$ cat src/rtl/serial_add_pkg.sv
// ============================================================================
// serial_add_pkg : shared types and limits for the bit-serial adder
// Rev 1.0
// ============================================================================
`default_nettype none

package serial_add_pkg;

    typedef enum logic [1:0] {
        IDLE = 2'd0,
        RUN  = 2'd1,
        DONE = 2'd2
    } sa_state_t;

    localparam int SA_WIDTH_MIN = 2;
    localparam int SA_WIDTH_MAX = 32;

endpackage

`default_nettype wire

$ cat src/rtl/full_adder_cell.sv
// ============================================================================
// full_adder_cell : full adder built from two half adders and an OR
// Rev 1.0
// ============================================================================
`default_nettype none

module full_adder_cell (
    input  logic a,
    input  logic b,
    input  logic cin,
    output logic s,
    output logic cout
);

    logic w_s0;
    logic w_c0;
    logic w_c1;

    half_adder u_ha0 (
        .a (a),
        .b (b),
        .s (w_s0),
        .c (w_c0)
    );

    half_adder u_ha1 (
        .a (w_s0),
        .b (cin),
        .s (s),
        .c (w_c1)
    );

    assign cout = w_c0 | w_c1;

endmodule

`default_nettype wire

$ cat src/rtl/half_adder.sv
// ============================================================================
// half_adder : one-bit half adder (sum = a ^ b, carry = a & b)
// Rev 1.0
// ============================================================================
`default_nettype none

module half_adder (
    input  logic a,
    input  logic b,
    output logic s,
    output logic c
);

    assign s = a ^ b;
    assign c = a & b;

endmodule

`default_nettype wire

$ cat src/rtl/serial_add_ctrl.sv
// ============================================================================
// serial_add_ctrl : bit-serial adder, one full-adder cell over WIDTH cycles
// Rev 1.0
// ============================================================================
`default_nettype none

module serial_add_ctrl
    import serial_add_pkg::*;
#(
    parameter int WIDTH = 8
) (
    input  logic             clk,
    input  logic             rst_n,
    input  logic             in_valid,
    output logic             in_ready,
    input  logic [WIDTH-1:0] a,
    input  logic [WIDTH-1:0] b,
    output logic             out_valid,
    input  logic             out_ready,
    output logic [WIDTH-1:0] sum,
    output logic             cout,
    output logic             busy
);

    localparam int              CNT_W  = (WIDTH > 1) ? $clog2(WIDTH) : 1;
    localparam logic [CNT_W-1:0] C_LAST = CNT_W'(WIDTH - 1);

    generate
        if (WIDTH < SA_WIDTH_MIN || WIDTH > SA_WIDTH_MAX) begin : g_bad_width
            $error("serial_add_ctrl: WIDTH out of range");
        end
    endgenerate

    sa_state_t        r_state;
    sa_state_t        w_state_next;
    logic [WIDTH-1:0] r_a_sh;
    logic [WIDTH-1:0] r_b_sh;
    logic [WIDTH-1:0] r_sum_sh;
    logic             r_carry;
    logic [CNT_W-1:0] r_bit_cnt;
    logic             w_s;
    logic             w_c;
    logic             w_last;
    logic [WIDTH-1:0] w_sum_next;
    logic             w_unused_lsb;

    full_adder_cell u_fa (
        .a    (r_a_sh[0]),
        .b    (r_b_sh[0]),
        .cin  (r_carry),
        .s    (w_s),
        .cout (w_c)
    );

    assign w_last       = (r_bit_cnt == C_LAST);
    assign w_sum_next   = {w_s, r_sum_sh[WIDTH-1:1]};
    // The LSB of the shift register is always shifted out before the result is taken.
    assign w_unused_lsb = r_sum_sh[0];

    always_ff @(posedge clk) begin
        if (!rst_n) begin
            r_state <= IDLE;
        end else begin
            r_state <= w_state_next;
        end
    end

    always_comb begin
        w_state_next = r_state;
        in_ready     = 1'b0;
        out_valid    = 1'b0;
        busy         = 1'b0;
        case (r_state)
            IDLE: begin
                in_ready = 1'b1;
                if (in_valid) begin
                    w_state_next = RUN;
                end
            end
            RUN: begin
                busy = 1'b1;
                if (w_last) begin
                    w_state_next = DONE;
                end
            end
            DONE: begin
                busy      = 1'b1;
                out_valid = 1'b1;
                if (out_ready) begin
                    w_state_next = IDLE;
                end
            end
            default: begin
                w_state_next = IDLE;
            end
        endcase
    end

    always_ff @(posedge clk) begin
        if (!rst_n) begin
            r_a_sh    <= '0;
            r_b_sh    <= '0;
            r_sum_sh  <= '0;
            r_carry   <= 1'b0;
            r_bit_cnt <= '0;
            sum       <= '0;
            cout      <= 1'b0;
        end else begin
            case (r_state)
                IDLE: begin
                    if (in_valid) begin
                        r_a_sh    <= a;
                        r_b_sh    <= b;
                        r_carry   <= 1'b0;
                        r_bit_cnt <= '0;
                    end
                end
                RUN: begin
                    r_a_sh    <= {1'b0, r_a_sh[WIDTH-1:1]};
                    r_b_sh    <= {1'b0, r_b_sh[WIDTH-1:1]};
                    r_sum_sh  <= w_sum_next;
                    r_carry   <= w_c;
                    r_bit_cnt <= r_bit_cnt + CNT_W'(1);
                    if (w_last) begin
                        sum  <= w_sum_next;
                        cout <= w_c;
                    end
                end
                default: begin
                end
            endcase
        end
    end

endmodule

`default_nettype wire

$ cat config.mk
export PLATFORM = asap7
export DESIGN_NAME = serial_add_ctrl
export DESIGN_NICKNAME = d
export VERILOG_FILES = /design/src/rtl/serial_add_pkg.sv /design/src/rtl/full_adder_cell.sv /design/src/rtl/half_adder.sv /design/src/rtl/serial_add_ctrl.sv
export SDC_FILE = /design/constraint.sdc
export NUM_CORES = 1
export LEC_CHECK = 0
export BUFFER_PORTS_ARGS = -buffer_cell BUFx2_ASAP7_75t_R
export CAP_MARGIN = 40
export CORE_AREA = 1 1 9.1 9.3
export CORNER = BC
export DETAILED_ROUTE_END_ITERATION = 10
export DIE_AREA = 0 0 10.1 10.3
export PLACE_DENSITY = 0.71
export SKIP_LAST_GASP = 1
export SLEW_MARGIN = 20
export SYNTH_ARGS = -nofsm -noshare
export SYNTH_HDL_FRONTEND = slang
export SYNTH_SLANG_ARGS = --single-unit
$ cat constraint.sdc
# times in ps, capacitances in fF
create_clock -name clk -period 218 [get_ports clk]
set_clock_uncertainty 15 [all_clocks]
set_input_delay 10.9 -clock clk [delete_from_list [all_inputs] [get_ports clk]]
set_output_delay 10.9 -clock clk [all_outputs]
set_load 2 [all_outputs]
$ cat asap7_excerpts/config.mk
# Excerpt of asap7/config.mk
# The design's config.mk overrides what is set with ?=.
export DONT_USE_CELLS          = *x1p*_ASAP7* *xp*_ASAP7*
export DONT_USE_CELLS          += SDF* ICG*
export PLACE_DENSITY ?= 0.60
export MIN_ROUTING_LAYER       ?= M2
export MIN_CLK_ROUTING_LAYER   ?= M4
export MAX_ROUTING_LAYER       ?= M7
$ cat asap7_excerpts/tech.lef
# Excerpt of asap7/lef/asap7_tech_1x_201209.lef
LAYER M1
  TYPE ROUTING ;
  DIRECTION VERTICAL ;
  PITCH 0.036 ;
  WIDTH 0.018 ;
END M1
LAYER M2
  TYPE ROUTING ;
  DIRECTION HORIZONTAL ;
  WIDTH 0.018 ;
  PITCH 0.045 0.036 ;
END M2
LAYER M3
  TYPE ROUTING ;
  DIRECTION VERTICAL ;
  PITCH 0.036 ;
  WIDTH 0.018 ;
END M3
LAYER M4
  TYPE ROUTING ;
  DIRECTION HORIZONTAL ;
  PITCH 0.048 ;
  WIDTH 0.024 ;
END M4
LAYER M5
  TYPE ROUTING ;
  DIRECTION VERTICAL ;
  PITCH 0.048 ;
  WIDTH 0.024 ;
END M5
LAYER M6
  TYPE ROUTING ;
  DIRECTION HORIZONTAL ;
  PITCH 0.064 ;
  WIDTH 0.032 ;
END M6
LAYER M7
  TYPE ROUTING ;
  DIRECTION VERTICAL ;
  PITCH 0.064 ;
  WIDTH 0.032 ;
  TYPE ROUTING ;
  DIRECTION VERTICAL ;
END M7
# Excerpt of asap7/lef/asap7sc7p5t_28_R_1x_220121a.lef
SITE asap7sc7p5t
  CLASS CORE ;
  SIZE 0.054 BY 0.270 ;
END asap7sc7p5t
$ cat asap7_excerpts/setRC.tcl
# Excerpt of asap7/setRC.tcl
# Resistance in kohm and capacitance in fF, per um of wire. Final timing uses extracted values instead.
set_layer_rc -layer M2 -resistance 4.62311E-02 -capacitance 1.84542E-01
set_layer_rc -layer M3 -resistance 3.63251E-02 -capacitance 1.53955E-01
set_layer_rc -layer M4 -resistance 2.03083E-02 -capacitance 1.89434E-01
set_layer_rc -layer M5 -resistance 1.93005E-02 -capacitance 1.71593E-01
set_layer_rc -layer M6 -resistance 1.18619E-02 -capacitance 1.76146E-01
set_layer_rc -layer M7 -resistance 1.25311E-02 -capacitance 1.47030E-01
set_wire_rc -signal -resistance 3.23151E-02 -capacitance 1.73323E-01
set_wire_rc -clock -resistance 5.13971E-02 -capacitance 1.44549E-01
$ cat asap7_excerpts/cells.lib
/* An excerpt, not the whole library; the values are those that the flow read. Cells: for some kinds
   of gate, the type with the most instances after synthesis (run 1). It also covers part of the
   worst setup path after layout (run 1). Some of that path's arcs have their delay table, with only
   the index points near the path's slews and loads. Units and nominal conditions, the same in each
   file, are given once. Everything else is left out. */
/* asap7/lib/NLDM/asap7sc7p5t_INVBUF_RVT_FF_nldm_220122.lib.gz */
library (asap7sc7p5t_INVBUF_RVT_FF_nldm_211120) {
  delay_model : table_lookup;
  capacitive_load_unit (1,ff);
  leakage_power_unit : "1pW";
  time_unit : "1ps";
  voltage_unit : "1V";
  input_threshold_pct_fall : 50;
  input_threshold_pct_rise : 50;
  nom_temperature : 0;
  nom_voltage : 0.77;
  output_threshold_pct_fall : 50;
  output_threshold_pct_rise : 50;
  slew_lower_threshold_pct_fall : 10;
  slew_lower_threshold_pct_rise : 10;
  slew_upper_threshold_pct_fall : 90;
  slew_upper_threshold_pct_rise : 90;
  operating_conditions (PVT_0P77V_0C) {
    process : 1;
    temperature : 0;
    voltage : 0.77;
  }
  lu_table_template (delay_template_7x7_x1) {
    variable_1 : input_net_transition;
    variable_2 : total_output_net_capacitance;
  }
  cell (BUFx4f_ASAP7_75t_R) {
    area : 0.11664;
    pin (Y) {
      direction : output;
      function : "A";
      timing () {
        related_pin : "A";
        timing_sense : positive_unate;
        timing_type : combinational;
        cell_fall (delay_template_7x7_x1) {
          index_1 ("10, 20, 40, 80");
          index_2 ("11.52, 23.04, 46.08");
          values ( \
            "20.4654, 27.4395, 41.0018", \
            "23.497, 30.4303, 44.0261", \
            "28.3201, 35.3996, 48.9658", \
            "35.071, 42.2038, 55.8164" \
          );
        }
      }
    }
    pin (A) {
      direction : input;
      capacitance : 1.08995;
    }
  }
  cell (INVx2_ASAP7_75t_R) {
    area : 0.05832;
    pin (Y) {
      direction : output;
      function : "!A";
      timing () {
        related_pin : "A";
        timing_sense : negative_unate;
        timing_type : combinational;
        cell_rise (delay_template_7x7_x1) {
          index_1 ("10, 20, 40");
          index_2 ("2.88, 5.76");
          values ( \
            "8.52927, 12.3304", \
            "11.2629, 15.8389", \
            "14.9511, 21.1601" \
          );
        }
      }
    }
    pin (A) {
      direction : input;
      capacitance : 1.32045;
    }
  }
}
/* asap7/lib/NLDM/asap7sc7p5t_OA_RVT_FF_nldm_211120.lib.gz */
library (asap7sc7p5t_OA_RVT_FF_nldm_211120) {
  cell (OA211x2_ASAP7_75t_R) {
    area : 0.11664;
    leakage_power () {
      value : 109.87;
    }
    pin (Y) {
      direction : output;
      function : "(A1 * B * C) + (A2 * B * C)";
    }
    pin (A1) {
      direction : input;
      capacitance : 0.541166;
    }
    pin (A2) {
      direction : input;
      capacitance : 0.570419;
    }
    pin (B) {
      direction : input;
      capacitance : 0.437017;
    }
    pin (C) {
      direction : input;
      capacitance : 0.447261;
    }
  }
}
/* asap7/lib/NLDM/asap7sc7p5t_SIMPLE_RVT_FF_nldm_211120.lib.gz */
library (asap7sc7p5t_SIMPLE_RVT_FF_nldm_250407) {
  lu_table_template (delay_template_7x7) {
    variable_1 : input_net_transition;
    variable_2 : total_output_net_capacitance;
  }
  cell (NAND2x1_ASAP7_75t_R) {
    area : 0.08748;
    cell_leakage_power : 73.0228;
    leakage_power () {
      value : 73.0228;
    }
    pin (Y) {
      direction : output;
      function : "(!A) + (!B)";
      timing () {
        related_pin : "A";
        timing_sense : negative_unate;
        timing_type : combinational;
        cell_fall (delay_template_7x7) {
          index_1 ("20, 40");
          index_2 ("1.44, 2.88, 5.76");
          values ( \
            "9.55224, 12.9468, 19.0134", \
            "11.3913, 15.4823, 22.4075" \
          );
        }
      }
      timing () {
        related_pin : "B";
        timing_sense : negative_unate;
        timing_type : combinational;
        cell_rise (delay_template_7x7) {
          index_1 ("20, 40, 80");
          index_2 ("0.72, 1.44, 2.88");
          values ( \
            "10.0462, 12.84, 17.2648", \
            "13.3297, 16.99, 22.7989", \
            "18.2496, 23.0692, 30.6842" \
          );
        }
      }
    }
    pin (A) {
      direction : input;
      capacitance : 1.07898;
    }
    pin (B) {
      direction : input;
      capacitance : 1.08055;
    }
  }
}
/* asap7/lib/NLDM/asap7sc7p5t_SEQ_RVT_FF_nldm_220123.lib */
library (asap7sc7p5t_SEQ_RVT_FF_nldm_220123) {
  lu_table_template (delay_template_7x7) {
    variable_1 : input_net_transition;
    variable_2 : total_output_net_capacitance;
  }
  cell (DFFHQNx1_ASAP7_75t_R) {
    area : 0.2916;
    leakage_power () {
      value : 150.698;
    }
    pin (QN) {
      direction : output;
      function : "IQN";
    }
    pin (CLK) {
      direction : input;
      capacitance : 0.52201;
    }
    pin (D) {
      direction : input;
      capacitance : 0.62135;
    }
    ff (IQN,IQNN) {
      clocked_on : "CLK";
      next_state : "!D";
    }
  }
  cell (DFFHQNx2_ASAP7_75t_R) {
    area : 0.30618;
    pin (QN) {
      direction : output;
      function : "IQN";
      timing () {
        related_pin : "CLK";
        timing_sense : non_unate;
        timing_type : rising_edge;
        cell_fall (delay_template_7x7) {
          index_1 ("20, 40, 80");
          index_2 ("5.76, 11.52");
          values ( \
            "54.794, 64.5851", \
            "58.7419, 68.5314", \
            "63.9267, 73.7042" \
          );
        }
      }
    }
    pin (CLK) {
      direction : input;
      capacitance : 0.521959;
    }
    pin (D) {
      direction : input;
      capacitance : 0.621553;
    }
    ff (IQN,IQNN) {
      clocked_on : "CLK";
      next_state : "!D";
    }
  }
}
; ---- The excerpt's cells in the synthesized netlist (run 1)
[synth_cell_usage]
columns = lib_cell, n, total_area_um2
row1 = DFFHQNx1, 38, 11.081
row2 = OA211x2, 28, 3.266
row3 = NAND2x1, 26, 2.274
row4 = BUFx4f, 2, 0.233
row5 = INVx2, 1, 0.058
row6 = types not in the excerpt (18), 104, 9.098
row7 = all cells, 199, 26.011

; ---- Slew, load and delay along the final worst setup path (run 1)
; With extracted wires. A load is pins plus wire; the timer also models wire resistance, so a delay can differ from the table's value at that load.
[layout_launch]
kind = register to output
launch_clk_at_ps = 37.2
[layout_arcs]
columns = lib_cell, arc, edges, input_wire_delay_ps, input_slew_ps, load_cap_fF, cell_delay_ps, t_out_ps
row1 = DFFHQNx2, CLK to QN, rise to fall, 0.0, 22.8, 6.04, 55.7, 92.9
row2 = INVx2, A to Y, fall to rise, 0.2, 29.7, 4.87, 16.6, 109.8
row3 = NAND2x1, A to Y, rise to fall, 0.3, 22.2, 1.87, 10.7, 120.8
row4 = BUFx4f, A to Y, fall to fall, 0.1, 20.9, 17.91, 26.2, 147.1
row5 = NAND2x1, B to Y, fall to rise, 1.7, 28.7, 0.66, 11.2, 160.1
row6 = BUFx2, A to Y, rise to rise, 0.1, 12.5, 2.28, 16.3, 176.4
[layout_capture]
t_arrival_ps = 176.7
required_ps = 192.1
setup_slack_ps = 15.4

==> out/qor.txt, run 1 <==
status: finished, final reports clean
final WL: 430 um
R2R Setup Slk: 27 ps
worst-case reg-to-reg path depth: 4
Reg power frac: 56.6%
top area cells in the synthesized netlist: DFFHQNx1 43%, OA211x2 13%, NAND2x1 8.7%
Post-Syn Area: 26.0 um^2
Yosys reg bits: 38
P_int: 378 uW
startpoint types: flip-flop
FMAX: 4940 MHz
RSZ-0062 raised after global routing: false
critical path arrival: 177 ps
Slowest cell on crit path: DFFHQNx2
total grt overflow: 0
kind of critical path: reg -> out
Worst Max-Slew Pin Slew: 88.5 ps
logic gate share of total power: 19.6%
Yosys Warn Count: 1
Area growth syn-to-layout: 22.8%
data required time of the critical path: 192 ps
clock latency on the worst-skew pair: 37 ps
CTS root buf: BUFx2
htree depth: 2
worst vdd ir: 3.08 mV
# setup viols final: 0
total CTS buffers: 5
vias: 1,865
Synth area leader: DFFHQNx1
Synth cell types: 23
Syn Area/Cell: 0.131 um^2
P_leak: 19.3 nW
Clk pin slew, worst setup/hold paths: 23 ps
Most Frequent Cell on Critical Path: NAND2x1
fillers: 366
Routed M2 length: 184 um
Tmin final: 203 ps
Max-Cap Viols: 0
fin util: 49.0%
Crit Path Max Fanout: 20
Crit. End Element: primary output
Critical R2R Capture: cout$_SDFFE_PN0P_
Die W: 10.1 um
1st-iter DRT viols: 36
setup_tns: 0 ps
port bufs: 31
Antenna Violating Nets Remaining: 0
vias in the first global route: 1,828
Vias/cell: 5.79
Worst Hold Class: in -> reg
post-synth top area share: 42.6%
die area: 104 um^2
Finished Layout Cells: 322
final worst-path cycle share: 92.9%
Max clock buf depth: 2
diode count: 0
Die H: 10.3 um
nets@finish: 283
GP Congestion: 0.486
DR pass1 iterations: 3
Max Slew Vio Count: 0
Setup crit end: busy
WL/cell: 1.34 um
M4 WL: 29 um
post-synthesis cell count: 199
Worst Setup SP: r_state[0]$_SDFFE_PN0P_
DP HPWL: 289 um
Core Area: 65.2 um^2
Psw: 135 uW
Power per Cell Area: 16,000 nW/um^2
part of the power in the clock network: 23.9%
sequential share of the synthesized area: 42.6%
Row Count: 30
CTS sink count: 38
dpl cells: 280
fraction of final layout cells sized beyond drive strength 1: 50.8%
reg-to-reg startpoint: r_state[0]$_SDFFE_PN0P_
Max-slew headroom: 72.4%
crit-path max cell delay: 56 ps
DR WL M3: 193 um
Hold Vio Cnt, Final: 0
sw frac: 26.3%
syn nets: 220
crit-path cells: INVx2, NAND2x1, BUFx4f, NAND2x1, BUFx2
top layer in use: M5
global-route wire length before repair: 728 um
CTS tree: done
IO Pins: 32
# DRC: 0
initial cell density of the core: 39.9%
Global Route Usage Sum: 5.35%
largest net degree at the start of global routing: 40
[how the worst min path moves through the flow]
| stage | start | endpoint | cells past startpoint |
|---|---|---|---|
| after floorplan | out_ready | r_state[1]$_SDFFE_PN0P_ | 2 |
| after global placement | out_ready | r_state[1]$_SDFFE_PN0P_ | 3 |
| after detailed placement | out_ready | r_state[1]$_SDFFE_PN0P_ | 3 |
| after CTS | rst_n | r_bit_cnt[2]$_SDFFE_PN0P_ | 2 |
| after global routing | a[4] | r_a_sh[4]$_SDFFE_PN0P_ | 4 |
| final | a[4] | r_a_sh[4]$_SDFFE_PN0P_ | 4 |
[power by group through the flow]
| stage | Sequential (mW) | Clock (mW) | Combinational, mW |
|---|---|---|---|
| finish | 0.290 | 0.122 | 0.100 |
| global route | 0.291 | 0.132 | 0.105 |
| CTS | 0.290 | 0.126 | 0.0967 |
| detailed placement | 0.300 | 0 | 0.0862 |
| global placement | 0.300 | 0 | 0.0855 |
| floorplan | 0.299 | 0 | 0.0756 |
[per-stage QoR]
stage / instance area (um^2) / setup slack, ps / power (mW) / hold WS [ps]
floorplan: 26.0 / 33.5 / 0.375 / 3.72
global placement: 28.8 / 19.9 / 0.386 / 15.7
detailed placement: 28.8 / 17.0 / 0.386 / 16.2
CTS: 31.3 / 1.80 / 0.512 / 0.422
global route: 31.9 / 7.23 / 0.528 / 0.0139
finish: 31.9 / 15.4 / 0.512 / 1.48
[synth_stat cells, drive strengths merged]
library cell	number
NOR2	1
AND3	5
OA21	6
OA211	28
OAI21	15
FA	1
DFFHQN	38
AO22	2
NAND2	26
BUF	15
OR3	1
OR4	1
AO32	3
INV	27
AND4	1
AO21	11
OR2	1
AND2	17
[layout make-up]
type                       count  area [um^2]  area share (%)
clock buffer                   7        0.510            1.60
sequential                    38         11.1            34.7
multi-input combinational    119         12.1            37.8
inverter                      27         1.21            3.79
timing repair buffer          71         5.29            16.6
tap                           60         1.75            5.48
[worst max-delay path, delay by kind of cell (launching register included)]
family	cells	cell delay, ps
buffers and inverters	3	59
AND/OR/NAND/NOR	2	22
flip-flops	1	56
[cells by family (layout without fill, tap and decap cells)]
group | Yosys count | in the layout | synth area share, %
DFF | 38 | 38 | 42.6
and+or+nand+nor | 53 | 53 | 17.9
buffers and inverters | 42 | 105 | 11.0
AOI/OAI and AO/OA | 65 | 65 | 27.7
adders and majority gates | 1 | 1 | 0.785
[sequential cells by signal, summed over array words and instances (netlist names)]
| name | count |
|---|---|
| r_a_sh | 8 |
| r_bit_cnt | 3 |
| cout | 1 |
| r_state | 2 |
| sum | 8 |
| r_b_sh | 8 |
| r_sum_sh | 7 |
| r_carry | 1 |
[layout by cell type (no fill, tap or decap), types with 6 or more instances in the layout]
cell type,instances
OA21x2,6
AO21x1,11
BUFx2,72
OAI21x1,15
DFFHQNx1,37
OA211x2,28
NAND2x1,26
AND2x2,17
INVx1,25
[what timing repair did]
action                                 4_1_cts  5_1_grt
gates resized for setup                      1        2
setup endpoints to repair                    1        1
hold buffers                                27        7
setup buffers                                0        1
endpoints found under the hold margin       18        7
pin swaps                                    0        0
[layer usage]
metal | track usage, % | vias to the layer above
M1 | - | 788
M2 | 12.0 | 988
M3 | 9.30 | 63
M4 | 2.43 | 26
M5 | 2.74 | 0
M6 | 0 | 0
M7 | 0 | -
Power figures use the tool's default switching activity.
==> run 2, diff against run 1 <==
--- a/config.mk
+++ b/config.mk
@@ -5,12 +5,13 @@
 export SDC_FILE = /design/constraint.sdc
 export NUM_CORES = 1
 export LEC_CHECK = 0
+export ABC_AREA = 1
 export BUFFER_PORTS_ARGS = -buffer_cell BUFx2_ASAP7_75t_R
 export CAP_MARGIN = 40
-export CORE_AREA = 1 1 9.1 9.3
+export CORE_AREA = 1 1 9.7 9.9
 export CORNER = BC
 export DETAILED_ROUTE_END_ITERATION = 10
-export DIE_AREA = 0 0 10.1 10.3
+export DIE_AREA = 0 0 10.7 10.9
 export PLACE_DENSITY = 0.71
 export SKIP_LAST_GASP = 1
 export SLEW_MARGIN = 20
==> run 2 against run 1 <==
Maximum frequency shrank 1.7%; total power increased by 11%; non-clock buffer count grew 7.
==> out/qor.txt, run 2 <==
status: finished, final reports clean
Post-Syn Area: 30.2 um^2 (+16%)
# setup viols final: 0 (unchanged)
commonest non-fill, non-tap cell in the layout: BUFx2
die area: 117 um^2 (+12%)
# DRC: 0 (unchanged)
Routed M2 length: 197 um (+7.1%)
top area cells in the synthesized netlist: DFFHQNx1 37%, NOR2x1 14%, AOI21x1 8.5%
Vias/cell: 5.41 (-6.5%)
Max clock buf depth: 2 (unchanged)
IO Pins: 32 (unchanged)
startpoint types: flip-flop
final WL: 474 um (+10%)
WL/cell: 1.25 um (-6.3%)
dpl cell area: 33.6 um^2 (+17%)
Syn Area/Cell: 0.125 um^2 (-4.4%)
port bufs: 31 (unchanged)
post-synth top area share: 36.7% (-5.9 points)
Clk pin slew, worst setup/hold paths: 29 ps (+6 ps)
data required time of the critical path: 192 ps (about the same)
Max-slew headroom: 63.1% (-9.3 points)
Design Power: 568 uW (+11%)
vias in the first global route: 2,049 (+12%)
Crit. End Element: primary output
M4 WL: 33 um (+14%)
Antenna Violating Nets Remaining: 0 (unchanged)
CTS sink count: 38 (unchanged)
DR WL M3: 220 um (+14%)
Slowest cell on crit path: DFFHQNx1
top layer in use: M5
1st-iter DRT viols: 35 (-2.8%)
CTS tree: done
Hold Vio Cnt, Final: 0 (unchanged)
initial cell density of the core: 40.5% (+0.58 points)
critical path arrival: 180 ps (+3 ps)
Largest regs: r_a_sh: 8 flops, r_b_sh: 8 flops, sum: 8 flops
Worst Hold Class: in -> reg
setup_tns: 0 ps (unchanged)
fillers: 393 (+7.4%)
Power per Cell Area: 15,200 nW/um^2 (-5.0%)
Max-Cap Viols: 0 (unchanged)
largest net degree at the start of global routing: 34 (-15%)
CTS root buf: BUFx2
worst vdd ir: 4.07 mV (+32%)
Crit Path Max Fanout: 12 (-40%)
fin util: 49.9% (+0.93 points)
htree depth: 2 (unchanged)
nets@finish: 335 (+18%)
Die W: 10.7 um (+5.9%)
vias: 2,052 (+10%)
crit-path max cell delay: 62 ps (+6 ps)
Die H: 10.9 um (+5.8%)
design area: 37.3 um^2 (+17%)
R2R Setup Slk: 13 ps (-14 ps)
synth cell count leaders: 47 x NOR2x1, 38 x DFFHQNx1, 37 x INVx1
Main synth FF type: DFFHQNx1
crit-path cells: NOR2x2, OR2x2, BUFx2
final worst-path cycle share: 94.5% (+1.6 points)
P_leak: 20.5 nW (+6.2%)
Yosys reg bits: 38 (unchanged)
Synth cell types: 23 (unchanged)
kind of critical path: reg -> out
commonest cells after routing, fill and taps aside: 76 x BUFx2, 46 x NOR2x1, 37 x INVx1, 37 x DFFHQNx1, 22 x AOI21x1
most common cell in the netlist: NOR2x1
Max Slew Vio Count: 0 (unchanged)
syn nets: 263 (+20%)
total CTS buffers: 5 (unchanged)
DR pass1 iterations: 3 (unchanged)
Yosys Warn Count: 1 (unchanged)
Global Route Usage Sum: 5.46% (+0.11 points)
DP HPWL: 321 um (+11%)
fraction of synthesis flops using an asynchronous set or reset pin: 0% (unchanged)
sequential share of the synthesized area: 36.7% (-5.9 points)
FMAX: 4850 MHz (-1.7%)
GP Congestion: 0.508 (+4.4%)
fraction of final layout cells sized beyond drive strength 1: 30.8% (-20 points)
Worst Max-Slew Pin Slew: 118 ps (+29.7 ps)
diode count: 0 (unchanged)
Area growth syn-to-layout: 23.3%
Core Area: 74.6 um^2 (+15%)
Synth area leader: DFFHQNx1
Tmin final: 206 ps (+3.49 ps)
clock latency on the worst-skew pair: 40 ps (+3 ps)
RSZ-0062 raised after global routing: false
Row Count: 32 (+6.7%)
global-route wire length before repair: 838 um (+15%)
total grt overflow: 0 (unchanged)
post-synthesis cell count: 242 (+22%)
run 2: cell types whose count changed in the layout (fill, tap and decap cells not counted), sizes merged, moves of 6 or more:
| cell | delta |
|---|---|
| AO21 | +6 |
| INV | +13 |
| NOR3 | +15 |
| AND2 | -16 |
| BUF | +6 |
| AOI21 | +22 |
| NOR2 | +48 |
| OA211 | -28 |
run 2: final cells by class:
cell class	count	area, um^2	area share [%]
Tap cell	64	1.87	5.01
Timing Repair Buffer	78	5.90	15.8
Clock buffer	6	0.481	1.29
Multi-Input combinational cell	153	16.1	43.1
Clock inverter	2	0.146	0.391
Inverter	38	1.72	4.62
Sequential cell	38	11.1	29.8
run 2: final timing paths:
check / endpoint / depth (start not counted) / startpoint
worst max-delay path: busy / 3 / r_state[0]$_SDFFE_PN0P_
worst max register to register: r_state[1]$_SDFFE_PN0P_ / 5 / r_state[0]$_SDFFE_PN0P_
worst min register to register: sum[0]$_SDFFE_PN0P_ / 3 / sum[0]$_SDFFE_PN0P_
worst min-delay path: r_a_sh[7]$_SDFFE_PN0P_ / 6 / a[7]
run 2: stage by stage:
step	std cells	setup slack, ps	hold slack (ps)
after floorplan	242	49.4	0.580
after global placement	330	20.7	13.7
after detailed placement	330	17.9	13.9
after CTS	379	12.3	2.39
after global routing	379	5.36	2.04
final	379	11.9	3.06
run 2: cells by family after synthesis:
| family | after synthesis | share of synthesized area, % |
|---|---|---|
| AND/OR/NAND/NOR | 100 | 33.8 |
| AO/OA/AOI/OAI | 52 | 18.4 |
| adder cells (fa/ha/maj) | 1 | 0.675 |
| flip-flops | 38 | 36.7 |
| buffers and inverters | 51 | 10.4 |
run 2: routing by layer:
layer	global-route usage [%]	vias up
M2	12.0	1074
M4	2.02	20
M5	2.55	0
M7	0	-
M6	0	0
M3	10.2	63
M1	-	895
run 2: where the power goes:
group / leakage (nW) / internal, mW / switching, mW / total [mW]
clock: 0.402 / 0.0472 / 0.0931 / 0.140
combinational: 13.9 / 0.0605 / 0.0719 / 0.132
sequential: 6.22 / 0.282 / 0.0137 / 0.295
run 2: timing repair:
item	in CTS	in global routing
endpoints found under the hold margin	33	0
setup buffers	1	0
setup endpoints to repair	1	0
resized for setup	2	0
hold buffers	40	0
run 2: worst max-delay path: cells and delay by family (launching register included):
kind	cells	cell delay, ps
flops	1	62
buf+inv	1	15
simple gates	2	63
==> run 3, diff against run 2 <==
--- a/config.mk
+++ b/config.mk
@@ -5,13 +5,12 @@
 export SDC_FILE = /design/constraint.sdc
 export NUM_CORES = 1
 export LEC_CHECK = 0
-export ABC_AREA = 1
 export BUFFER_PORTS_ARGS = -buffer_cell BUFx2_ASAP7_75t_R
 export CAP_MARGIN = 40
-export CORE_AREA = 1 1 9.7 9.9
+export CORE_AREA = 1 1 9.1 9.3
 export CORNER = BC
 export DETAILED_ROUTE_END_ITERATION = 10
-export DIE_AREA = 0 0 10.7 10.9
+export DIE_AREA = 0 0 10.1 10.3
 export PLACE_DENSITY = 0.71
 export SKIP_LAST_GASP = 1
 export SLEW_MARGIN = 20
==> constraint.sdc (replaced) <==
# times in ps, capacitances in fF
create_clock -name clk -period 218 [get_ports clk]
set_clock_uncertainty 15 [all_clocks]
set_input_delay 0 -clock clk [delete_from_list [all_inputs] [get_ports clk]]
set_output_delay 0 -clock clk [all_outputs]
set_load 2 [all_outputs]
==> run 3 against run 2 <==
Cell area shrank 12%; clock power down 12%; flip-flop and latch count stayed put; hold slack got worse by 0.74 ps; critical path type unchanged; critical endpoint unchanged.
==> out/qor.txt, run 3 (same netlist as run 1, synthesis figures left out) <==
Routed M2 length: 188 um (-4.6%)
FMAX: 4900 MHz (+0.97%)
M4 WL: 32 um (-3.0%)
Clk pin slew, worst setup/hold paths: 24 ps (-6 ps)
crit-path cells: INVx1, NAND2x1, BUFx3, NAND2x1, BUFx2
IO Pins: 32 (unchanged)
Max-Cap Viols: 0 (unchanged)
nets@finish: 295 (-12%)
Max Slew Vio Count: 0 (unchanged)
critical path arrival: 189 ps (+9 ps)
Antenna Violating Nets Remaining: 0 (unchanged)
Crit. End Element: primary output
total grt overflow: 0 (unchanged)
Row Count: 30 (-6.3%)
DR pass1 iterations: 3 (unchanged)
crit-path max cell delay: 54 ps (-8 ps)
die area: 104 um^2 (-11%)
# setup viols final: 0 (unchanged)
CTS root buf: BUFx2
Vias/cell: 5.72 (+5.7%)
total CTS buffers: 5 (unchanged)
initial cell density of the core: 39.9% (-0.58 points)
CTS tree: done
Worst Hold Class: in -> reg
global-route wire length before repair: 770 um (-8.1%)
commonest non-fill, non-tap cell in the layout: BUFx2
port bufs: 31 (unchanged)
clock latency on the worst-skew pair: 38 ps (-2 ps)
Crit Path Max Fanout: 20 (+8)
status: finished, final reports clean
Max-slew headroom: 72.4% (+9.3 points)
Hold Vio Cnt, Final: 0 (unchanged)
CTS sink count: 38 (unchanged)
Die H: 10.3 um (-5.5%)
htree depth: 2 (unchanged)
P_leak: 19.8 nW (-3.3%)
Area growth syn-to-layout: 25.9%
kind of critical path: reg -> out
final WL: 446 um (-5.9%)
Die W: 10.1 um (-5.6%)
Most Frequent Cell on Critical Path: NAND2x1
fraction of final layout cells sized beyond drive strength 1: 52.6% (+22 points)
Tmin final: 204 ps (-1.97 ps)
vias: 1,912 (-6.8%)
largest net degree at the start of global routing: 40 (+18%)
DP HPWL: 289 um (-9.8%)
Global Route Usage Sum: 5.62% (+0.16 points)
setup_tns: 0 ps (unchanged)
DR WL M3: 200 um (-9.1%)
Worst Max-Slew Pin Slew: 88.4 ps (-29.7 ps)
final worst-path cycle share: 93.6% (-0.91 points)
diode count: 0 (unchanged)
Slowest cell on crit path: DFFHQNx2
GP Congestion: 0.486 (-4.2%)
Power per Cell Area: 15,800 nW/um^2 (+3.6%)
worst vdd ir: 3.21 mV (-21%)
Core Area: 65.2 um^2 (-13%)
Max clock buf depth: 2 (unchanged)
vias in the first global route: 1,912 (-6.7%)
RSZ-0062 raised after global routing: false
commonest cells after routing, fill and taps aside: 85 x BUFx2, 37 x DFFHQNx1, 28 x OA211x2
data required time of the critical path: 203 ps (+11 ps)
1st-iter DRT viols: 23 (-34%)
# DRC: 0 (unchanged)
Design Power: 517 uW (-9.0%)
WL/cell: 1.34 um (+6.8%)
startpoint types: flip-flop
Largest regs: r_a_sh: 8 flops, r_b_sh: 8 flops, sum: 8 flops
fillers: 372 (-5.3%)
-- run 3: cell count changes in the layout (fill, tap and decap cells not counted), sizes merged, moves of 13 or more --
cell,before,now
INV,40,27
OA211,0,28
AND2,1,17
NOR2,49,1
AOI21,22,0
NOR3,15,0
-- run 3: power breakdown --
part | switching [mW] | total [mW] | internal, mW
logic | 0.0451 | 0.104 | 0.0587
clock network | 0.0807 | 0.123 | 0.0427
registers | 0.0109 | 0.290 | 0.279
total | 0.137 | 0.517 | 0.380
-- run 3: worst max-delay path, delay by kind of cell, from the launching register on --
family                 cells  cell delay [ps]
buffers and inverters      3               69
flip-flops                 1               54
AND/OR/NAND/NOR            2               26
-- run 3: worst paths after layout --
kind | startpoint | to | slack, ps | cells after the start
worst max register to register | r_bit_cnt[0]$_SDFFE_PN0P_ | r_state[1]$_SDFFE_PN0P_ | 16 | 6
worst min-delay path | a[4] | r_a_sh[4]$_SDFFE_PN0P_ | 2 | 5
worst min register to register | r_sum_sh[4]$_SDFFE_PN0P_ | r_sum_sh[3]$_SDFFE_PN0P_ | 36 | 2
worst max-delay path | r_state[0]$_SDFFE_PN0P_ | busy | 14 | 5
-- run 3: repair_timing --
action | in CTS | in global routing
setup endpoints to repair | 0 | 1
resized for setup | 0 | 1
hold buffers | 47 | 0
setup buffers | 0 | 0
endpoints found under the hold margin | 22 | 0
-- run 3: layer usage --
metal	vias to the layer above	global-route usage (%)	part of all wire (%)
M2	1000	12.6	42
M7	-	0	0
M1	812	-	-
M6	0	0	0
M4	26	2.43	7.2
M3	74	9.95	45
M5	0	2.82	5.6
-- run 3: through the flow --
step	hold slack (ps)	instances	util, %	worst slack [ps]	instance area (um^2)
finish	2.32	334	50.2	13.9	32.7
global route	0.192	334	50.2	5.47	32.7
CTS	1.58	334	50.2	5.95	32.7
detailed placement	5.26	280	44.2	17.0	28.8
global placement	4.79	280	44.2	19.9	28.8
floorplan	-7.18	199	-	33.5	26.0
-- run 3: final cells by class --
class	count	area (um^2)	area share, %
Multi-Input combinational cell	119	12.1	36.9
Sequential cell	38	11.1	33.9
Timing Repair Buffer	83	6.12	18.7
Tap cell	60	1.75	5.34
Inverter	27	1.20	3.65
Clock buffer	7	0.510	1.56
